==> config.mk <==
export PLATFORM = asap7
export DESIGN_NAME = datapath_ctrl
export DESIGN_NICKNAME = d
export VERILOG_FILES = /design/src/rtl/datapath_ctrl_pkg.sv /design/src/rtl/datapath_ctrl_decode.sv /design/src/rtl/datapath_ctrl.sv
export SDC_FILE = /design/constraint.sdc
export NUM_CORES = 1
export LEC_CHECK = 0
export ABC_AREA = 1
export BUFFER_PORTS_ARGS = -buffer_cell BUFx2_ASAP7_75t_R
export CAP_MARGIN = 20
export CORE_ASPECT_RATIO = 1.25
export CORE_UTILIZATION = 51
export CORNER = WC
export CTS_CLUSTER_SIZE = 25
export DETAILED_ROUTE_END_ITERATION = 7
export PLACE_DENSITY_LB_ADDON = 0.08
export SYNTH_ARGS = -nofsm -noshare
export SYNTH_HDL_FRONTEND = slang
export SYNTH_HIERARCHICAL = 1
export SYNTH_MINIMUM_KEEP_SIZE = 0
export SYNTH_SLANG_ARGS = --single-unit
==> constraint.sdc <==
# times in ps, capacitances in fF
create_clock -name clk -period 390 [get_ports clk]
set_input_delay 58.5 -clock clk [delete_from_list [all_inputs] [get_ports clk]]
set_output_delay 58.5 -clock clk [all_outputs]
set_load 1 [all_outputs]
==> src/rtl/datapath_ctrl_pkg.sv <==
// rtl/datapath_ctrl_pkg.sv - shared state, ALU/MU encodings and opcode constant (CTRL_MEXT_EN adds MUWAIT)
package datapath_ctrl_pkg;

    typedef enum logic [2:0] {
        ST_IDLE,
        ST_FETCH,
        ST_DECODE,
        ST_EXEC,
`ifdef CTRL_MEXT_EN
        ST_MUWAIT,
`endif
        ST_WB,
        ST_TRAP
    } state_e;

    localparam logic [6:0] OP_R = 7'b0110011;

    localparam logic [3:0] ALU_ADD  = 4'b0000;
    localparam logic [3:0] ALU_SUB  = 4'b0001;
    localparam logic [3:0] ALU_SLL  = 4'b0010;
    localparam logic [3:0] ALU_SLT  = 4'b0011;
    localparam logic [3:0] ALU_SLTU = 4'b0100;
    localparam logic [3:0] ALU_XOR  = 4'b0101;
    localparam logic [3:0] ALU_SRL  = 4'b0110;
    localparam logic [3:0] ALU_SRA  = 4'b0111;
    localparam logic [3:0] ALU_OR   = 4'b1000;
    localparam logic [3:0] ALU_AND  = 4'b1001;

    localparam logic [1:0] MUL_MUL    = 2'b00;
    localparam logic [1:0] MUL_MULH   = 2'b01;
    localparam logic [1:0] MUL_MULHSU = 2'b10;
    localparam logic [1:0] MUL_MULHU  = 2'b11;

endpackage

==> src/rtl/datapath_ctrl_decode.sv <==
// rtl/datapath_ctrl_decode.sv - combinational R-type decode (MUL family legal only with CTRL_MEXT_EN)
module ctrl_decode
    import datapath_ctrl_pkg::*;
(
    input  logic [6:0] opcode_i,
    input  logic [2:0] func3_i,
    input  logic [1:0] func7b50_i,
    output logic [3:0] aluctl_o,
    output logic [1:0] mulctl_o,
    output logic       is_mu_o,
    output logic       legal_o
);

    always_comb begin
        aluctl_o = ALU_ADD;
        mulctl_o = MUL_MUL;
        is_mu_o  = 1'b0;
        legal_o  = 1'b0;
        if (opcode_i == OP_R) begin
            case (func7b50_i)
                2'b00: begin
                    legal_o = 1'b1;
                    case (func3_i)
                        3'b000:  aluctl_o = ALU_ADD;
                        3'b001:  aluctl_o = ALU_SLL;
                        3'b010:  aluctl_o = ALU_SLT;
                        3'b011:  aluctl_o = ALU_SLTU;
                        3'b100:  aluctl_o = ALU_XOR;
                        3'b101:  aluctl_o = ALU_SRL;
                        3'b110:  aluctl_o = ALU_OR;
                        default: aluctl_o = ALU_AND;
                    endcase
                end
                2'b10: begin
                    if (func3_i == 3'b000) begin
                        legal_o  = 1'b1;
                        aluctl_o = ALU_SUB;
                    end else if (func3_i == 3'b101) begin
                        legal_o  = 1'b1;
                        aluctl_o = ALU_SRA;
                    end
                end
`ifdef CTRL_MEXT_EN
                2'b01: begin
                    if (!func3_i[2]) begin
                        legal_o  = 1'b1;
                        is_mu_o  = 1'b1;
                        mulctl_o = func3_i[1:0];
                    end
                end
`endif
                default: legal_o = 1'b0;
            endcase
        end
    end

endmodule

==> src/rtl/datapath_ctrl.sv <==
// rtl/datapath_ctrl.sv - multi-cycle issue controller FSM; CTRL_MEXT_EN enables the MUL family and MUWAIT
module datapath_ctrl
    import datapath_ctrl_pkg::*;
#(
    parameter int PCMUX_N  = 2,
    parameter int IFURES_N = 2,
    localparam int PCW = (PCMUX_N > 1) ? $clog2(PCMUX_N) : 1,
    localparam int IFW = (IFURES_N > 1) ? $clog2(IFURES_N) : 1
) (
    input  logic           clk,
    input  logic           rst,
    input  logic           run,
    input  logic [6:0]     opcode,
    input  logic [2:0]     func3,
    input  logic [1:0]     func7b50,
    input  logic           exdone,
    output logic [PCW-1:0] pcmuxctl,
    output logic           pcnextctl,
    output logic           instrre,
    output logic           regre,
    output logic           regwe,
    output logic           mulstart,
    output logic [3:0]     aluctl,
    output logic [1:0]     mulctl,
    output logic [IFW-1:0] ifuresctl,
    output logic           busy,
    output logic           illegal,
    output logic [31:0]    instret
);

    state_e      state_q;
    logic        instrre_q, regre_q, regwe_q, pcnext_q, illegal_q;
    logic [3:0]  aluctl_q;
    logic [1:0]  mulctl_q;
    logic [31:0] instret_q, instret_d;

    logic [3:0]  dec_aluctl;
    logic [1:0]  dec_mulctl;
    logic        dec_is_mu, dec_legal;

    ctrl_decode u_decode (
        .opcode_i   (opcode),
        .func3_i    (func3),
        .func7b50_i (func7b50),
        .aluctl_o   (dec_aluctl),
        .mulctl_o   (dec_mulctl),
        .is_mu_o    (dec_is_mu),
        .legal_o    (dec_legal)
    );

`ifdef CTRL_MEXT_EN
    logic           mulstart_q;
    logic [IFW-1:0] ifuresctl_q;
`else
    logic unused_inputs;
    assign unused_inputs = dec_is_mu | exdone;
`endif

    always_comb begin
        instret_d = instret_q;
        if (state_q == ST_WB) begin
            instret_d = instret_q + 32'd1;
        end
    end

    // Strobes are cleared every cycle and set only on entry to the state that owns them.
    always_ff @(posedge clk) begin
        if (rst) begin
            state_q     <= ST_IDLE;
            instrre_q   <= 1'b0;
            regre_q     <= 1'b0;
            regwe_q     <= 1'b0;
            pcnext_q    <= 1'b0;
            illegal_q   <= 1'b0;
            aluctl_q    <= ALU_ADD;
            mulctl_q    <= MUL_MUL;
            instret_q   <= 32'd0;
`ifdef CTRL_MEXT_EN
            mulstart_q  <= 1'b0;
            ifuresctl_q <= '0;
`endif
        end else begin
            instret_q <= instret_d;
            instrre_q <= 1'b0;
            regre_q   <= 1'b0;
            regwe_q   <= 1'b0;
            pcnext_q  <= 1'b0;
`ifdef CTRL_MEXT_EN
            mulstart_q <= 1'b0;
`endif
            case (state_q)
                ST_IDLE: begin
                    if (run) begin
                        state_q   <= ST_FETCH;
                        instrre_q <= 1'b1;
                    end
                end
                ST_FETCH: begin
                    state_q <= ST_DECODE;
                    regre_q <= 1'b1;
                end
                ST_DECODE: begin
                    aluctl_q <= dec_aluctl;
                    mulctl_q <= dec_mulctl;
`ifdef CTRL_MEXT_EN
                    ifuresctl_q <= IFW'(dec_is_mu);
`endif
                    if (!dec_legal) begin
                        state_q   <= ST_TRAP;
                        illegal_q <= 1'b1;
                    end else begin
                        state_q <= ST_EXEC;
`ifdef CTRL_MEXT_EN
                        mulstart_q <= dec_is_mu;
`endif
                    end
                end
                ST_EXEC: begin
`ifdef CTRL_MEXT_EN
                    if (ifuresctl_q != '0) begin
                        state_q <= ST_MUWAIT;
                    end else
`endif
                    begin
                        state_q  <= ST_WB;
                        regwe_q  <= 1'b1;
                        pcnext_q <= 1'b1;
                    end
                end
`ifdef CTRL_MEXT_EN
                ST_MUWAIT: begin
                    if (exdone) begin
                        state_q  <= ST_WB;
                        regwe_q  <= 1'b1;
                        pcnext_q <= 1'b1;
                    end
                end
`endif
                ST_WB: begin
                    if (run) begin
                        state_q   <= ST_FETCH;
                        instrre_q <= 1'b1;
                    end else begin
                        state_q <= ST_IDLE;
                    end
                end
                ST_TRAP: state_q <= ST_TRAP;
                default: state_q <= ST_IDLE;
            endcase
        end
    end

    assign pcmuxctl  = '0;
    assign pcnextctl = pcnext_q;
    assign instrre   = instrre_q;
    assign regre     = regre_q;
    assign regwe     = regwe_q;
    assign aluctl    = aluctl_q;
    assign mulctl    = mulctl_q;
    assign busy      = (state_q != ST_IDLE) && (state_q != ST_TRAP);
    assign illegal   = illegal_q;
    assign instret   = instret_q;
`ifdef CTRL_MEXT_EN
    assign mulstart  = mulstart_q;
    assign ifuresctl = ifuresctl_q;
`else
    assign mulstart  = 1'b0;
    assign ifuresctl = '0;
`endif

endmodule

## Word-level counts from Yosys, hierarchy flattened

Index checks and enable logic that the tools add are counted.

- Bits in registers: 43
- Word-level logic and storage cells: 49
- Output and inout port bits: 47
- Bits of input ports: 16

- Add/subtract/negate cells: 1
- Reductions and logical operators: 8
- Bitwise operators: 2
- Multiplexer cells: 16
- Eq/ne operators: 15

Operators with widths:

| cell | number |
|---|---|
| adder 32 x 1 -> 32 bit (second input constant) | 1 |
| one-hot mux 4 bit (7 select lines) | 1 |
| one-hot mux 3 bit (6 select lines) | 1 |
| == test 3 bit (second input constant) | 5 |
| == test 3 x 2 -> 1 bit (second input constant) | 4 |
| two-way mux 3 bit | 3 |
| two-way mux 4 bit | 2 |
| one-hot mux 4 bit (2 select lines) | 1 |
| == test 7 x 6 -> 1 bit (second input constant) | 1 |
| two-way mux 1 bit | 7 |
| == test 3 x 1 -> 1 bit (second input constant) | 2 |
| zero test 3 bit | 2 |
| OR reduction 2 bit | 2 |
| inequality test 3 bit (second input constant) | 1 |
| nonzero test 3 bit | 1 |
| == test 2 bit (second input constant) | 1 |
| zero test 2 bit | 1 |
| inequality test 2 bit (second input constant) | 1 |
| inverter 1 bit | 2 |
| one-hot mux 1 bit (2 select lines) | 1 |
| AND reduction 2 bit | 1 |
| logical AND 1 bit | 1 |

## Longest topological paths before layout

Gate-level depths: netlist (run 1).

- Word-level depth: 7
- Mapped depth: 8
- Mapped depth without buffers: 8

## Cells and area by module

The synthesis (run 1) kept the hierarchy.

Modules (own cells, without submodules):

| module | area each (µm²) | instances | cells each | seq. area each (µm²) |
|---|---|---|---|---|
| datapath_ctrl | 39.293 | 1 | 340 | 13.122 |
| ctrl_decode | 4.709 | 1 | 48 | 0.000 |

## Least setup slack after synthesis (run 1)

OpenSTA, ideal clock, no wires.

- Kind: reg2reg
- From: reg state_q[1]
- To: reg instret_q[21] (netlist: instret[21])
- Library setup time: 28.4 ps
- Arrival: 358.0 ps
- Slack: 3.6 ps
- Required time: 361.6 ps
- Cell stages (with the launch flop): 7
- Clock period less this slack: 386.4 ps
- Buffers on the path: 0
- Cells stage by stage: DFFHQNx1 -> NAND3x2 -> NOR2x1 -> NAND2x1 -> NOR2x1 -> AOI21x1 -> OA21x2

- Longest elaborated chain between the ends: 1

RTL lines:

| element | line | text |
|---|---|---|
| start: declaration | datapath_ctrl.sv:31 | `state_e state_q;` |
| start signal: assignment | datapath_ctrl.sv:69 | `state_q <= ST_IDLE;` |
| start signal: assignment | datapath_ctrl.sv:94 | `state_q <= ST_FETCH;` |
| start signal: assignment | datapath_ctrl.sv:99 | `state_q <= ST_DECODE;` |
| == test 3 bit | datapath_ctrl.sv:61 | `if (state_q == ST_WB) begin` |
| end signal: assignment | datapath_ctrl.sv:83 | `instret_q <= instret_d;` |
| end: declaration | datapath_ctrl.sv:35 | `logic [31:0] instret_q, instret_d;` |

Every way passes these cells.
A chain may end at the register's enable or synchronous reset.

## Worst setup path after layout (run 1)

- From: reg state_q[2]
- To: reg instret_q[21] (netlist: instret[21])

Same word-level chain as after synthesis.

==> impl_metrics.tcl, run 1 <==
set metrics [dict create \
    hold_class "in2reg" \
    report.final.setup_viol 8 \
    core_um2 84.8 \
    drc 0 \
    vias 3187 \
    wirelength_um 771 \
    num_io_pins 63 \
    worst_ir_drop_vdd_uv 1970 \
    final_cell_mix "BUFx2, INVx1, NOR2x1" \
    critPathCaptureType "register" \
    layout_commonest_cell "BUFx2" \
    hold_ws_ps 18.3 \
    synth_area_um2 43.9 \
    die_w_um 10.3 \
    maxSlewViolCount 0 \
    start_util_pct 51.8 \
    cts_buffers 5 \
    setup_ws_ps -17.0 \
    cts_tree "built" \
    finClkSkew_ps 9.37 \
    crit_arrival_ps 481 \
    synth_warnings 33 \
    pwr-share-comb_pct 17.4 \
    port_buffers 58 \
    syn_area_per_cell_um2 0.114 \
    slew_headroom_pct 65.1 \
    hpwl_um 607 \
    required_ps 464 \
    violations "negative setup slack" \
    setup.worst_path.start_class "register" \
    final.period_utilization_pct 104 \
    drtIter0Drc 25 \
    rsz0062_at_grt "true" \
    clk_latency_ps 86 \
    antennaDiodeCount 0 \
    grt_max_degree 19 \
    cts_buffer_depth 2 \
    grt_pass1_vias 3109 \
    clock-root-buffer "BUFx2" \
    fp.dieH_um 12.4 \
    crit_fanout 7 \
    stdcell_area_um2 55.6 \
    grt_use_total_pct 7.52 \
    critPathKind "reg2reg" \
    status "complete, but fails checks" \
    leakagePower_nw 706 \
    overflow 0 \
    die-area_um2 127 \
    max_freq_mhz 2460 \
    wl_per_cell_um 1.35 \
    p_seq_share_pct 54.9 \
    routabilityCongestion 0.528 \
    power.density_mw_per_mm2 3680 \
    htreeDepth 2 \
    via_per_inst 5.59 \
    post-route-min-period_ps 407 \
    p_int_w 0.000149 \
    synthCells 387 \
    clockPowerShare_pct 27.7 \
    syn_to_final_growth_pct 26.6 \
    final_layout_size_suffix_gt1_share_pct 39.7 \
    final_util_pct 65.6 \
    route.antenna.remaining_nets 0 \
    placed_cell_area_um2 50.7 \
    num_rows 38 \
    hold_viol 0 \
    max_slew.worst_pin.slew_ps 112 \
    grt_pass1_wl_um 1270 \
    firstDrtPassIters 2 \
    max-cap-violations 0 \
    cts.sinks 45 \
    clk_pin_slew_ps 67 \
    p_sw_share_pct 26.8 \
    final_net_count 509 \
    switchingPower_w 0.0000548 \
]
[worst max-delay path, stage by stage (launching register included)]
cell	delay, ps
DFFHQNx1	108
INVx4	20
BUFx6f	29
NAND3x2	59
NOR2x2	39
BUFx2	39
NAND2x1	18
NOR2x1	26
AOI21x1	20
OA21x2	35
[flip-flops by register name (all words and copies together), names as in the netlist]
| name | flops |
|---|---|
| aluctl | 4 |
| illegal | 1 |
| instret | 32 |
| instrre | 1 |
| mulctl | 2 |
| pcnextctl | 1 |
| regre | 1 |
| state_q | 3 |
[area by class of cell]
cell class	instances	area, um2
fillers	533	29.1
multi-input cells	250	27.4
flip-flops and latches	45	13.1
repair buffers	114	8.70
inverters	72	3.31
well taps	76	2.22
clock buffers	6	0.569
tie cells	5	0.219
clock inverters	2	0.146
[metrics by stage]
step                cells  setup WS (ps)  total power (W)  TNS [ps]
floorplan             390           3.63         0.000140         0
global placement      532           15.8         0.000146         0
detailed placement    532           11.3         0.000146         0
CTS                   551          -13.7         0.000204     -57.0
global route          570          -25.3         0.000211      -227
finish                570          -17.0         0.000205     -47.7
[metal layers]
layer / global-route usage [%] / wire length (um) / share of wire [%]
M2: 14.9 / 288 / 37
M3: 16.8 / 409 / 53
M4: 2.36 / 43 / 5.6
M5: 2.39 / 30 / 3.9
M6: 0 / 0 / 0
M7: 0 / 0 / 0
[power by group through the flow]
stage / sequential, W / clock, W / combinational, W
after global routing: 0.000113 / 0.0000610 / 0.0000377
after CTS: 0.000112 / 0.0000578 / 0.0000338
after floorplan: 0.000118 / 0 / 0.0000221
after global placement: 0.000117 / 0 / 0.0000287
after detailed placement: 0.000117 / 0 / 0.0000288
final: 0.000112 / 0.0000566 / 0.0000357
[timing repair]
action,CTS,global route
hold buffers,1,0
pin swaps,4,16
setup endpoints to repair,2,22
setup buffers,10,19
resized for setup,5,31
hold endpoints to repair,1,0
[worst paths after layout]
| path | start | endpoint | slack, ps | cells after the start |
|---|---|---|---|---|
| setup / recovery | state_q[2] | instret[21] | -17 | 9 |
| hold / removal | run | instrre | 18 | 3 |
| setup reg to reg | state_q[2] | instret[21] | -17 | 9 |
| hold reg to reg | illegal | illegal | 99 | 2 |
No activity file was read; power rests on OpenSTA's default activity.
==> run 2, diff against run 1 <==
CORE_UTILIZATION = 42   (was 51)
SETUP_SLACK_MARGIN = 30.0   (was not set)
==> run 2 against run 1 <==
Net effect: the run still ends with negative setup slack unresolved; fmax increased by 0.39%; cell area increased by 2.2%; clock power increased by 2%; die area increased by 17%; sequential cell count unchanged; routed wire length increased by 2.1%.
==> impl_metrics.tcl, run 2 (synthesis gave the netlist of run 1 again) <==
set metrics [dict create \
    crit_path_max_incr_delay_ps 87 \
    finClkSkew_ps 5.87 \
    p_total_w 0.000205 \
    status "complete, but fails checks" \
    cts_tree "built" \
    maxSlewViolCount 0 \
    fillers 633 \
    vias 3134 \
    report.final.setup_viol 1 \
    min_to "instrre" \
    clk_latency_ps 84 \
    finalNonFillerCells 581 \
    hold_viol 0 \
    routed-wl-m3_um 411 \
    placed_cell_area_um2 51.8 \
    critical_path.n_buffers_inverters 5 \
    num_io_pins 63 \
    grt_pass1_wl_um 1320 \
    path_delay_family "buffers and inverters" \
    start_util_pct 42.7 \
    syn_to_final_growth_pct 29.5 \
    largest_reg_flops 32 \
    dp.cells 538 \
    port_buffers 58 \
    crit_fanout 4 \
    stdcell_area_um2 56.9 \
    final_cell_mix "BUFx2, INVx1, NOR2x1" \
    antennaDiodeCount 0 \
    hold_class "in2reg" \
    slew_headroom_pct 62.7 \
    overflow 0 \
    wirelength_um 787 \
    grt_use_total_pct 6.76 \
    hpwl_um 630 \
    setup.worst_path.start_class "register" \
    cts.sinks 45 \
    max_slew.worst_pin.slew_ps 119 \
    drtIter0Drc 20 \
    violations "negative setup slack" \
    firstDrtPassIters 3 \
    final_net_count 513 \
    hold_path_depth 3 \
    m4_length_um 55 \
    power.density_mw_per_mm2 3600 \
    clk_pin_slew_ps 38 \
    layout_commonest_cell "BUFx2" \
    worst_ir_drop_vdd_uv 1710 \
    route.antenna.remaining_nets 0 \
    max-cap-violations 0 \
    die-area_um2 150 \
    core_um2 103 \
    clock-root-buffer "BUFx4" \
    crit_arrival_ps 347 \
    fp.dieH_um 13.4 \
    reg2reg_setup_slack_ps 19 \
    worst-path-stages 7 \
    r2r_cells 9 \
    rsz0062_at_grt "true" \
    cts_buffers 5 \
    critPathSlowestCell "DFFHQNx1" \
    worstHoldStart "run" \
    required_ps 332 \
    crit_chain "BUFx3 > INVx3 > AND3x1 > INVx1 > NAND2x1 > INVx1 > BUFx3" \
    grt_pass1_vias 3106 \
    timing.rr.start "state_q[2]" \
    drc 0 \
    setup_ws_ps -15.4 \
    htreeDepth 2 \
    critPathCaptureType "primary output" \
    wl_m2_um 287 \
    die_w_um 11.1 \
    max_freq_mhz 2470 \
    critPathKind "reg2out" \
    via_per_inst 5.39 \
    routabilityCongestion 0.547 \
    final.period_utilization_pct 104 \
    wl_per_cell_um 1.35 \
    leakagePower_nw 740 \
    r2r_end "instret[12]" \
    num_rows 42 \
    grt_max_degree 19 \
    cts_buffer_depth 2 \
    post-route-min-period_ps 405 \
    final_layout_size_suffix_gt1_share_pct 41.2 \
]
==> run 2: layer usage <==
layer / share of wire [%] / GRT usage, % / vias up
M6: 0 / 0 / 0
M4: 7.0 / 2.76 / 36
M7: 0 / 0 / -
M2: 36 / 13.0 / 1625
M1: - / - / 1383
M5: 4.2 / 2.53 / 0
M3: 52 / 14.5 / 90
==> run 2: per-stage QoR <==
stage | TNS [ps] | setup slack [ps] | hold slack [ps] | util (%)
after floorplan | 0 | 7.71 | 62.4 | -
after global placement | 0 | 19.1 | 94.8 | 50.3
after detailed placement | 0 | 17.4 | 94.8 | 50.3
after CTS | -19.5 | -19.5 | 24.4 | 53.1
after global routing | -30.5 | -30.5 | 23.7 | 55.3
final | -15.4 | -15.4 | 26.7 | 55.3
==> run 2: where the power goes <==
part            total, W  switching, W  internal, W
Combinational  0.0000350     0.0000176    0.0000168
Clock          0.0000578     0.0000340    0.0000238
Sequential      0.000112   0.000000940     0.000111
Total           0.000205     0.0000525     0.000152
==> run 2: worst max path at each step <==
| stage | from | endpoint | slack [ps] |
|---|---|---|---|
| after global placement | instret[8] | instret[25] | 19 |
| after CTS | state_q[2] | busy | -19 |
| final | state_q[0] | busy | -15 |
| after floorplan | state_q[2] | instret[3] | 8 |
| after global routing | state_q[0] | busy | -30 |
| after detailed placement | state_q[2] | instret[31] | 17 |
==> run 2: final cells by class <==
class	instances	area, um2	share of cell area [%]
Multi-Input combinational cell	250	27.5	48.4
Tie cell	5	0.219	0.385
Inverter	72	3.37	5.92
Timing Repair Buffer	118	9.49	16.7
Sequential cell	45	13.1	23.1
Clock buffer	7	0.700	1.23
Tap cell	84	2.45	4.31
==> run 2: tightest hold or removal path, cell delays in order <==
cell	delay [ps]
BUFx2	23
BUFx2	29
AND3x1	24
==> run 2: repair_timing <==
action,CTS,global route
endpoints found under the hold margin,1,0
pin swaps,19,25
setup buffers,15,20
hold buffers,1,0
gates resized for setup,19,21
setup endpoints to repair,14,34
